## config.mk

```make
export PLATFORM = ihp-sg13g2
export DESIGN_NAME = uart_rx
export DESIGN_NICKNAME = d
export VERILOG_FILES = /design/src/rtl/uart_rx_pkg.sv /design/src/rtl/uart_rx_sampler.sv /design/src/rtl/uart_rx.sv
export SDC_FILE = /design/constraint.sdc
export NUM_CORES = 1
export LEC_CHECK = 0
export ABC_AREA = 1
export BUFFER_PORTS_ARGS = -buffer_cell sg13g2_buf_2
export CORE_AREA = 18 18 116 119
export CTS_CLUSTER_SIZE = 4
export DETAILED_ROUTE_END_ITERATION = 10
export DIE_AREA = 0 0 134 137
export SYNTH_ARGS = -nofsm -noshare
export SYNTH_HDL_FRONTEND = slang
export SYNTH_HIERARCHICAL = 1
export SYNTH_SLANG_ARGS = --single-unit
```

## constraint.sdc

```tcl
create_clock -name CLK -period 1.5 [get_ports CLK]
set_input_delay 0 -clock CLK [delete_from_list [all_inputs] [get_ports CLK]]
set_output_delay 0 -clock CLK [all_outputs]
set_load 0.1 [all_outputs]
```

## src/rtl/uart_rx_pkg.sv

```systemverilog
`default_nettype none
// ============================================================================
// Module   : uart_rx_pkg
// Purpose  : Shared types and constants for the UART receive path.
// Revision : 1.0
// ============================================================================
package uart_rx_pkg;

    typedef enum logic [2:0] {
        ST_IDLE   = 3'd0,
        ST_START  = 3'd1,
        ST_DATA   = 3'd2,
        ST_PARITY = 3'd3,
        ST_STOP   = 3'd4,
        ST_OUTPUT = 3'd5
    } rx_state_t;

    localparam int  PRESCALE_8  = 8;
    localparam int  PRESCALE_16 = 16;
    localparam int  PRESCALE_32 = 32;

    // Same encoding as the TX parity calculator
    localparam logic PAR_EVEN = 1'b0;
    localparam logic PAR_ODD  = 1'b1;

    function automatic int legal_prescale(input int p);
        if (p == PRESCALE_16 || p == PRESCALE_32) begin
            return p;
        end
        return PRESCALE_8;
    endfunction

endpackage
`default_nettype wire

```

## src/rtl/uart_rx_sampler.sv

```systemverilog
`default_nettype none
// ============================================================================
// Module   : uart_rx_sampler
// Purpose  : Per-bit edge counter with 3-point majority vote around mid-bit.
// Revision : 1.0
// ============================================================================
module uart_rx_sampler #(
    parameter int PRESCALE_W = 6
) (
    input  logic                  CLK,
    input  logic                  RST,
    input  logic                  i_run,
    input  logic [PRESCALE_W-1:0] i_prescale,
    input  logic                  i_rx,
    output logic                  o_sampled_bit,
    output logic                  o_sample_done,
    output logic                  o_bit_end
);

    logic [PRESCALE_W-1:0] r_cnt;
    logic                  r_s0;
    logic                  r_s1;
    logic                  r_bit;
    logic                  r_done;
    logic [PRESCALE_W-1:0] w_half;
    logic                  w_bit_end;

    assign w_half    = i_prescale >> 1;
    assign w_bit_end = (r_cnt == (i_prescale - 1'b1));

    always_ff @(posedge CLK or negedge RST) begin
        if (!RST) begin
            r_cnt  <= '0;
            r_s0   <= 1'b1;
            r_s1   <= 1'b1;
            r_bit  <= 1'b1;
            r_done <= 1'b0;
        end else if (!i_run) begin
            r_cnt  <= '0;
            r_done <= 1'b0;
        end else begin
            r_cnt  <= w_bit_end ? '0 : r_cnt + 1'b1;
            r_done <= 1'b0;
            if (r_cnt == (w_half - 1'b1)) r_s0 <= i_rx;
            if (r_cnt == w_half)          r_s1 <= i_rx;
            // Third sample is taken live so the vote is ready at P/2+2
            if (r_cnt == (w_half + 1'b1)) begin
                r_bit  <= (r_s0 & r_s1) | (r_s0 & i_rx) | (r_s1 & i_rx);
                r_done <= 1'b1;
            end
        end
    end

    assign o_sampled_bit = r_bit;
    assign o_sample_done = r_done;
    assign o_bit_end     = w_bit_end;

endmodule
`default_nettype wire

```

## src/rtl/uart_rx.sv

```systemverilog
`default_nettype none
// ============================================================================
// Module   : uart_rx
// Purpose  : UART receiver FSM, deserializer and parity/stop checking.
// Revision : 1.0
// ============================================================================
module uart_rx
    import uart_rx_pkg::*;
#(
    parameter int Width      = 8,
    parameter int PRESCALE_W = 6
) (
    input  logic                  CLK,
    input  logic                  RST,
    input  logic                  RX_IN,
    input  logic [PRESCALE_W-1:0] Prescale,
    input  logic                  PAR_EN,
    input  logic                  PAR_TYP,
    output logic [Width-1:0]      P_DATA,
    output logic                  Data_Valid,
    output logic                  Parity_Error,
    output logic                  Stop_Error
);

    localparam int BC_W = (Width > 1) ? $clog2(Width) : 1;

    rx_state_t             r_state;
    rx_state_t             w_next;
    logic [PRESCALE_W-1:0] r_prescale;
    logic                  r_par_en;
    logic                  r_par_typ;
    logic [BC_W-1:0]       r_bitcnt;
    logic [Width-1:0]      r_shift;
    logic                  r_perr_flag;
    logic                  r_serr_flag;
    logic [Width-1:0]      r_pdata;
    logic                  r_valid;
    logic                  r_perr;
    logic                  r_serr;
    logic                  w_start;
    logic                  w_run;
    logic                  w_bit;
    logic                  w_sample_done;
    logic                  w_bit_end;
    logic                  w_last_bit;

    // Leaving IDLE and a back-to-back start out of OUTPUT behave identically
    assign w_start    = ((r_state == ST_IDLE) || (r_state == ST_OUTPUT)) && !RX_IN;
    assign w_run      = w_start || ((r_state != ST_IDLE) && (r_state != ST_OUTPUT));
    assign w_last_bit = (r_bitcnt == BC_W'(Width - 1));

    uart_rx_sampler #(
        .PRESCALE_W (PRESCALE_W)
    ) u_sampler (
        .CLK           (CLK),
        .RST           (RST),
        .i_run         (w_run),
        .i_prescale    (r_prescale),
        .i_rx          (RX_IN),
        .o_sampled_bit (w_bit),
        .o_sample_done (w_sample_done),
        .o_bit_end     (w_bit_end)
    );

    always_ff @(posedge CLK or negedge RST) begin
        if (!RST) r_state <= ST_IDLE;
        else      r_state <= w_next;
    end

    always_comb begin
        w_next = r_state;
        case (r_state)
            ST_IDLE:   if (!RX_IN) w_next = ST_START;
            ST_START:  if (w_bit_end) w_next = w_bit ? ST_IDLE : ST_DATA;
            ST_DATA:   if (w_bit_end && w_last_bit) w_next = r_par_en ? ST_PARITY : ST_STOP;
            ST_PARITY: if (w_bit_end) w_next = ST_STOP;
            ST_STOP:   if (w_bit_end) w_next = ST_OUTPUT;
            ST_OUTPUT: w_next = RX_IN ? ST_IDLE : ST_START;
            default:   w_next = ST_IDLE;
        endcase
    end

    always_ff @(posedge CLK or negedge RST) begin
        if (!RST) begin
            r_prescale  <= PRESCALE_W'(PRESCALE_8);
            r_par_en    <= 1'b0;
            r_par_typ   <= PAR_EVEN;
            r_bitcnt    <= '0;
            r_shift     <= '0;
            r_perr_flag <= 1'b0;
            r_serr_flag <= 1'b0;
            r_pdata     <= '0;
            r_valid     <= 1'b0;
            r_perr      <= 1'b0;
            r_serr      <= 1'b0;
        end else begin
            r_valid <= 1'b0;
            r_perr  <= 1'b0;
            r_serr  <= 1'b0;
            if (w_start) begin
                r_prescale  <= PRESCALE_W'(legal_prescale(int'(Prescale)));
                r_par_en    <= PAR_EN;
                r_par_typ   <= PAR_TYP;
                r_bitcnt    <= '0;
                r_perr_flag <= 1'b0;
                r_serr_flag <= 1'b0;
            end
            case (r_state)
                ST_DATA: begin
                    if (w_sample_done) r_shift <= {w_bit, r_shift[Width-1:1]};
                    if (w_bit_end)     r_bitcnt <= w_last_bit ? '0 : r_bitcnt + 1'b1;
                end
                ST_PARITY: begin
                    if (w_sample_done)
                        r_perr_flag <= w_bit ^ (^r_shift) ^ (r_par_typ == PAR_ODD);
                end
                ST_STOP: begin
                    if (w_sample_done) r_serr_flag <= ~w_bit;
                end
                ST_OUTPUT: begin
                    if (!r_perr_flag && !r_serr_flag) begin
                        r_pdata <= r_shift;
                        r_valid <= 1'b1;
                    end else begin
                        r_perr <= r_perr_flag;
                        r_serr <= r_serr_flag;
                    end
                end
                default: ;
            endcase
        end
    end

    assign P_DATA       = r_pdata;
    assign Data_Valid   = r_valid;
    assign Parity_Error = r_perr;
    assign Stop_Error   = r_serr;

endmodule
`default_nettype wire

```

==> summary.md, run 1 <==
| Metric | Value |
|---|---|
| Post-Synthesis Cells | `281` |
| Initial antenna violation count | `0` |
| Pwr Density | `783 nW/um2` |
| Metal4 usage | `0` |
| DRT Metal2 WL | `3.59 mm` |
| WL final | `6.47 mm` |
| Post-route ant nets | `0` |
| Worst setup SP type | `flop` |
| Worst-margin pin slew | `243 ps` |
| Final worst path period share | `0.913` |
| #FFs+latches synth | `42` |
| Input/output buffers | `21` |
| CP arrival | `~1500 ps` |
| Synthesis warning total | `4` |
| Total congestion overflow | `0` |
| WL/cell | `18.4 um` |
| Post-DP HPWL | `4.84 mm` |
| CTS Buffer Depth | `2` |
| Pins over their fanout limit | `0` |
| Cell depth of the worst flop-to-flop path | `11` |
| Layout area overhead | `15.3%` |
| CTS clk-pin slew, worst paths | `50 ps` |
| GR Layer Usage Metal3 | `0.0822` |
| Metal4 WL post-DR | `63 um` |
| Seq pwr share | `0.535` |
| Clk_skew | `around 8.6 ps` |
| Routed wl Metal3 | `2.82 mm` |
| Post-Syn Area | `about 4200 um2` |
| Clock Latency Late Sink | `230 ps` |
| Chip width | `134 um` |
| GRT Overall Usage | `0.0521` |
| CTS tree | `done` |
| Status | `completed` |
| TritonCTS Sinks | `between 40 and 50` |
| Number of global-route vias before repair | `~1800` |
| Metal2 layer usage reported by global route | `0.131` |
| Slew headroom | `0.903` |
| Root buffer cell | `buf_4` |
| Pins Over Slew Limit | `0` |
| Post-synthesis sequential area ratio | `0.489` |
| FF-to-FF setup slack | `130 ps` |
| Hold Vio Cnt, Final | `0` |
| Reg2reg end | `r_state[2]$_DFFE_PN0P_` |
| Switching Fraction | `0.323` |
| Critical path's slowest cell | `dfrbpq_1` |
| First-pass DRT Iterations | `4` |
| Fill cells | `approximately 570` |
| Crit-path max FO | `6` |
| Max Cap Viol | `0` |
| CP delay by family, top | `simple AND/OR/NAND/NOR gates` |
| Initial core utilization | `0.440` |
| Cell Count Post-Placement | `327` |
| Setup Viol. Count Final | `0` |
| Fin cells | `352` |
| Min Tclk post-route | `around 1400 ps` |
| Io pins | `22` |
| Clk pwr share | `0.131` |
| Final TNS setup | `0 ps` |
| CTS H-tree lvls | `3` |
| GRT busiest layer | `Metal2` |
| Cell leakage power | `315 nW` |
| CP Class | `flop to flop` |
| CP startpoint | `r_prescale[3]$_DFFE_PN1P_` |
| Initial DRC count | `137` |
| Vias/cell | `5.37` |
| First-pass GRT wire length | `10.9 mm` |
| Die Area | `18400 um2` |
| Comb pwr share | `0.334` |
| Routability Congestion | `0.489` |
| Antenna cells | `0` |
| Cell variety after synth | `28` |
| Worst path depth | `11` |
| Row count | `26` |
| Final net count | `359` |
| Core area | `9580 um2` |
| Commonest cells after routing, fill and taps aside | `nand2_1 (53), dfrbpq_1 (42), inv_1 (34)` |
| Layout cell share with drive strength beyond 1 | `0.142` |
| CP endpoint | `r_state[2]$_DFFE_PN0P_` |
| CP required | `1600 ps` |
| Psw | `1.23 mW` |
| Reg-to-Reg Start | `r_prescale[3]$_DFFE_PN1P_` |
| Num CTS Buffers | `9` |
| Worst stage delay on the critical path | `190 ps` |
| Tap Count | `0` |
| Min-Delay Path Class | `input port to flop` |
| Post-route DRC | `0` |
| Die Span Y | `137 um` |
| Fmax | `roughly 0.73 GHz` |
| Worst setup EP type | `flop` |
| Worst Path Buf+Inv | `4` |
| Cell-internal power | `roughly 2.6 mW` |
| Avg Synthesized Cell Area | `15.0 um2` |
| Power Total | `3.80 mW` |
| Most common cell after layout, fill and taps aside | `nand2_1` |
| Routed via count | `~1900` |
| Worst VDD drop | `5.38 mV` |
| Post-layout util | `0.507` |
| Largest net degree at the start of global routing | `9` |
| Worst path cell trace | `inv_1 > inv_2 > nand4_1 > xnor2_1 > nand3_1 > nor2_2 > inv_2 > o21ai_1 > nand3_1 > buf_4 > o21ai_1` |
==> registers in the layout, summed over array words and instances, names as in the netlist <==
| register | flops |
|---|---|
| r_prescale | 3 |
| P_DATA | 8 |
| u_sampler/r_s0 | 1 |
| r_serr_flag | 1 |
| r_state | 3 |
| u_sampler/r_cnt | 6 |
| r_perr_flag | 1 |
| r_shift | 8 |
| Parity_Error | 1 |
| Stop_Error | 1 |
| Data_Valid | 1 |
| r_bitcnt | 3 |
| r_par_en | 1 |
| u_sampler/r_s1 | 1 |
| u_sampler/o_sampled_bit | 1 |
| u_sampler/o_sample_done | 1 |
| r_par_typ | 1 |
==> worst min-delay path by stage <==
stage	start	end	slack, ps	depth (start not counted)
6_report	RX_IN	u_sampler/r_s1$_DFFE_PN1P_	50	4
3_5_place_dp	RST	P_DATA[4]$_DFFE_PN0P_	200	1
3_3_place_gp	RST	P_DATA[4]$_DFFE_PN0P_	200	1
5_1_grt	Prescale[1]	r_prescale[5]$_DFFE_PN0P_	60	5
4_1_cts	Prescale[1]	r_prescale[4]$_DFFE_PN0P_	50	5
2_1_floorplan	RST	Data_Valid$_DFF_PN0_	100	0
==> power by group through the flow <==
| stage | clock network (mW) | registers (mW) | logic (mW) |
|---|---|---|---|
| floorplan | 0 | 2.38 | 0.654 |
| global placement | 0 | 2.05 | 1.22 |
| detailed placement | 0 | 2.06 | 1.23 |
| CTS | 0.513 | 2.04 | 1.25 |
| global route | 0.568 | 2.07 | 1.39 |
| finish | 0.499 | 2.04 | 1.27 |
==> layout make-up <==
class,instances,area (um2),area share
Multi-Input combinational cell,202,1910,0.394
Tie cell,12,87.1,0.0179
Sequential cell,42,2060,0.424
Timing Repair Buffer,47,432,0.0889
Clock inverter,6,32.7,0.00673
Inverter,34,203,0.0419
Clock buffer,9,131,0.0269
==> tightest hold or removal path: stages <==
cell     delay [ps]
buf_2            90
inv_1            70
nand2_1          50
o21ai_1          40
==> cell families after synthesis <==
| logic type | Yosys count | synth area share |
|---|---|---|
| AO/OA/AOI/OAI | 33 | 0.0719 |
| XOR/XNOR | 27 | 0.0931 |
| buffers and inverters | 36 | 0.0564 |
| flip-flops | 42 | 0.489 |
| multiplexers | 3 | 0.0138 |
| other | 1 | 0.00172 |
| AND/OR/NAND/NOR | 139 | 0.274 |
==> synthesized netlist by cell type <==
| cell | instances | area share |
|---|---|---|
| nand2_2 | 4 | 0.010 |
| xor2_1 | 4 | 0.014 |
| nand3_1 | 20 | 0.043 |
| nand2b_1 | 5 | 0.011 |
| nand2_1 | 53 | 0.091 |
| o21ai_1 | 19 | 0.041 |
| tielo | 1 | 0.0017 |
| buf_4 | 1 | 0.0034 |
| inv_4 | 2 | 0.0052 |
| a22oi_1 | 2 | 0.0052 |
| mux2_1 | 1 | 0.0043 |
| nand4_1 | 2 | 0.0052 |
| a21oi_1 | 12 | 0.026 |
| nand3b_1 | 1 | 0.0030 |
| buf_8 | 1 | 0.0056 |
| dfrbpq_1 | 42 | 0.49 |
| inv_2 | 2 | 0.0034 |
| inv_1 | 30 | 0.039 |
| and2_1 | 1 | 0.0022 |
| or4_1 | 1 | 0.0034 |
| nor3_1 | 13 | 0.028 |
| mux2_2 | 2 | 0.0095 |
| nor3_2 | 1 | 0.0039 |
| nor2_2 | 5 | 0.013 |
| and3_1 | 1 | 0.0030 |
| nor2b_1 | 5 | 0.011 |
| nor2_1 | 27 | 0.047 |
| xnor2_1 | 23 | 0.079 |
==> per-stage QoR <==
step / hold slack [ps] / area [um2] / setup slack (ps)
6_report: 53.1 / 4860 / 130
5_1_grt: 59.8 / 4860 / -14.7
4_1_cts: 51.6 / 4800 / 37.7
3_5_place_dp: 201 / 4560 / 66.6
3_3_place_gp: 196 / 4560 / 127
2_1_floorplan: 97.0 / 4290 / 127
==> routing by layer <==
metal,share of wire,vias to the layer above
Metal5,0,-
Metal4,0.0097,0
Metal3,0.44,18
Metal2,0.55,808
Metal1,-,1063
==> what timing repair did <==
action | 4_1_cts | 5_1_grt
endpoints found under the setup margin | 0 | 5
setup buffers | 0 | 5
resized for setup | 0 | 3
hold buffers | 5 | 0
endpoints found under the hold margin | 8 | 0
(Power assumes the default switching activity.)
==> run 2, diff against run 1 <==
--- a/config.mk
+++ b/config.mk
@@ -7,10 +7,11 @@
 export LEC_CHECK = 0
 export ABC_AREA = 1
 export BUFFER_PORTS_ARGS = -buffer_cell sg13g2_buf_2
-export CORE_AREA = 18 18 116 119
+export CORE_AREA = 18 18 107 110
 export CTS_CLUSTER_SIZE = 4
 export DETAILED_ROUTE_END_ITERATION = 10
-export DIE_AREA = 0 0 134 137
+export DIE_AREA = 0 0 125 128
+export PLACE_DENSITY = 0.75
 export SYNTH_ARGS = -nofsm -noshare
 export SYNTH_HDL_FRONTEND = slang
 export SYNTH_HIERARCHICAL = 1
==> summary.md, run 2 (synthesis results as in run 1) <==
| Metric | Value |
|---|---|
| Status | `completed (unchanged)` |
| Post-route ant nets | `0 (unchanged)` |
| Clk_skew | `5.67 ps (was 8.60 ps)` |
| First-pass DRT Iterations | `4 (unchanged)` |
| GRT Overall Usage | `0.0577 (was 0.0521)` |
| Routability Congestion | `0.490 (was 0.489)` |
| Layout cell share with drive strength beyond 1 | `0.148 (was 0.142)` |
| CP delay by family, top | `simple AND/OR/NAND/NOR gates (unchanged)` |
| Cell-internal power | `2.57 mW (about the same)` |
| First-pass GRT wire length | `10.5 mm (was 10.9 mm)` |
| CTS tree | `done (unchanged)` |
| Initial core utilization | `0.526 (was 0.440)` |
| Largest net degree at the start of global routing | `9 (unchanged)` |
| Io pins | `22 (unchanged)` |
| Comb pwr share | `0.332 (was 0.334)` |
| Worst setup EP type | `flop (unchanged)` |
| Num CTS Buffers | `9 (unchanged)` |
| WL/cell | `18.4 um (about the same)` |
| Routed via count | `1845 (was 1889)` |
| Row count | `24 (was 26)` |
| Initial antenna violation count | `0 (unchanged)` |
| TritonCTS Sinks | `42 (unchanged)` |
| Hold worst-path end | `u_sampler/r_s1$_DFFE_PN1P_ (unchanged)` |
| DP Worst Slack | `54.2 ps (was 66.6 ps)` |
| Reg2reg end | `r_state[1]$_DFFE_PN0P_ (was r_state[2]$_DFFE_PN0P_)` |
| Worst Hold Depth | `4 (unchanged)` |
| Chip width | `125 um (was 134 um)` |
| Max Cap Viol | `0 (unchanged)` |
| Fmax | `0.740 GHz (was 0.730 GHz)` |
| Total congestion overflow | `0 (unchanged)` |
| Root buffer cell | `buf_4 (unchanged)` |
| FF-to-FF setup slack | `150 ps (was 130 ps)` |
| CTS clk-pin slew, worst paths | `40 ps (was 50 ps)` |
| Post-route DRC | `0 (unchanged)` |
| WL final | `6.34 mm (was 6.47 mm)` |
| Crit-path max FO | `6 (unchanged)` |
| Fill cells | `444 (was 574)` |
| Setup Viol. Count Final | `0 (unchanged)` |
| Die Span Y | `128 um (was 137 um)` |
| Worst-margin pin slew | `258 ps (was 243 ps)` |
| Pins Over Slew Limit | `0 (unchanged)` |
| Critical path's slowest cell | `dfrbpq_1 (unchanged)` |
| Worst Path Buf+Inv | `4 (unchanged)` |
| Placed inst area | `4540 um2 (was 4560 um2)` |
| CP required | `1600 ps (about the same)` |
| RSZ-0062 raised after global routing | `false` |
| Reg-to-Reg Start | `r_prescale[3]$_DFFE_PN1P_ (unchanged)` |
| Tap Count | `0 (unchanged)` |
| Layout area overhead | `14.2% (was 15.3%)` |
| Clk pwr share | `0.128 (was 0.131)` |
| Psw | `1.23 mW (about the same)` |
| Design Area, Final | `4810 um2 (was 4860 um2)` |
| Min-Delay Path Class | `input port to flop (unchanged)` |
| Worst VDD drop | `12.6 mV (was 5.38 mV)` |
| Number of global-route vias before repair | `1930 (was 1845)` |
| Initial DRC count | `114 (was 137)` |
| Commonest cells after routing, fill and taps aside | `nand2_1 (52), dfrbpq_1 (42), inv_1 (35) (was nand2_1 (53), dfrbpq_1 (42), inv_1 (34))` |
| CTS H-tree lvls | `3 (unchanged)` |
| Final TNS setup | `0 ps (unchanged)` |
| Slew headroom | `0.897 (was 0.903)` |
| Post-DP HPWL | `5.00 mm (was 4.84 mm)` |
| CP arrival | `1450 ps (was 1470 ps)` |
| Pwr Density | `790 nW/um2 (was 783 nW/um2)` |
| Worst stage delay on the critical path | `190 ps (about the same)` |
| CP Class | `flop to flop (unchanged)` |
| Worst path cell trace | `inv_1 > inv_2 > nand4_1 > xnor2_1 > nand3_1 > nor2_2 > inv_1 > o21ai_1 > nand3_1 > buf_4 > o21ai_1 (was inv_1 > inv_2 > nand4_1 > xnor2_1 > nand3_1 > nor2_2 > inv_2 > o21ai_1 > nand3_1 > buf_4 > o21ai_1)` |
| Final net count | `352 (was 359)` |
| Power Total | `3.80 mW (about the same)` |
| Vias/cell | `5.35 (was 5.37)` |
| Switching Fraction | `0.324 (was 0.323)` |
| Die Area | `16000 um2 (was 18400 um2)` |
| Hold_sp | `RX_IN (unchanged)` |
| Final WS setup | `149 ps (was 130 ps)` |
| Final worst path period share | `0.901 (was 0.913)` |
| Hold Vio Cnt, Final | `0 (unchanged)` |
| Pins over their fanout limit | `0 (unchanged)` |
| Seq pwr share | `0.540 (was 0.535)` |
| Core area | `8010 um2 (was 9580 um2)` |
| Cell leakage power | `220 nW (was 315 nW)` |
| Clock Latency Late Sink | `230 ps (about the same)` |
| Worst setup SP type | `flop (unchanged)` |
| Cell depth of the worst flop-to-flop path | `11 (unchanged)` |
| Most common cell after layout, fill and taps aside | `nand2_1 (unchanged)` |
| CTS Buffer Depth | `2 (unchanged)` |
| Input/output buffers | `21 (unchanged)` |
| Min Tclk post-route | `1350 ps (was 1370 ps)` |
| Antenna cells | `0 (unchanged)` |
## run 2: changes by cell type in the layout (fill, tap and decap cells not counted), sizes merged
cell | previous run | this run
buf | 51 | 44
## run 2: how the worst max path moves through the flow
| stage | to | depth (start not counted) | start |
|---|---|---|---|
| after floorplan | r_state[0]$_DFFE_PN0P_ | 10 | r_prescale[3]$_DFFE_PN1P_ |
| after global placement | r_state[2]$_DFFE_PN0P_ | 10 | r_prescale[3]$_DFFE_PN1P_ |
| after detailed placement | r_state[0]$_DFFE_PN0P_ | 10 | r_prescale[3]$_DFFE_PN1P_ |
| after CTS | r_state[1]$_DFFE_PN0P_ | 10 | r_prescale[3]$_DFFE_PN1P_ |
| after global routing | r_state[0]$_DFFE_PN0P_ | 11 | r_prescale[3]$_DFFE_PN1P_ |
| final | r_state[1]$_DFFE_PN0P_ | 11 | r_prescale[3]$_DFFE_PN1P_ |
## run 2: stage by stage
step,hold WS (ps),cells,utilization
finish,49.3,345,0.600
floorplan,97.0,292,-
global placement,197,324,0.566
CTS,46.9,344,0.597
global route,53.9,345,0.600
detailed placement,198,324,0.566
## run 2: per-layer routing
layer	track usage	routed length, um	vias up
Metal4	0.00213	154	2
Metal5	0	21	-
Metal1	-	-	1046
Metal2	0.151	3620	770
Metal3	0.0869	2540	27
## run 2: cell type report
| class | instances | area [um2] | share of cell area |
|---|---|---|---|
| Timing Repair Buffer | 40 | 381 | 0.0792 |
| Sequential cell | 42 | 2060 | 0.428 |
| Clock inverter | 6 | 32.7 | 0.00679 |
| Inverter | 34 | 201 | 0.0419 |
| Clock buffer | 9 | 131 | 0.0272 |
| Multi-Input combinational cell | 202 | 1920 | 0.399 |
| Tie cell | 12 | 87.1 | 0.0181 |
## run 2: worst reg2reg max path: cells and delay by family, from the launching register on
kind / cells / stage delay [ps]
AND/OR/NAND/NOR: 4 / 440
buffers and inverters: 4 / 310
flip-flops: 1 / 190
AO/OA/AOI/OAI: 2 / 180
XOR/XNOR: 1 / 120
## run 2: timing repair
action                                  in CTS  in global routing
resized for setup                            0                  4
setup buffers                                0                  1
hold endpoints to repair                     7                  0
endpoints found under the setup margin       0                  5
hold buffers                                 5                  0
## run 2: power by group through the flow
| stage | sequential (mW) | combinational [mW] | clock, mW |
|---|---|---|---|
| floorplan | 2.38 | 0.654 | 0 |
| global placement | 2.06 | 1.20 | 0 |
| detailed placement | 2.07 | 1.23 | 0 |
| CTS | 2.05 | 1.24 | 0.499 |
| global route | 2.08 | 1.37 | 0.539 |
| finish | 2.05 | 1.26 | 0.486 |
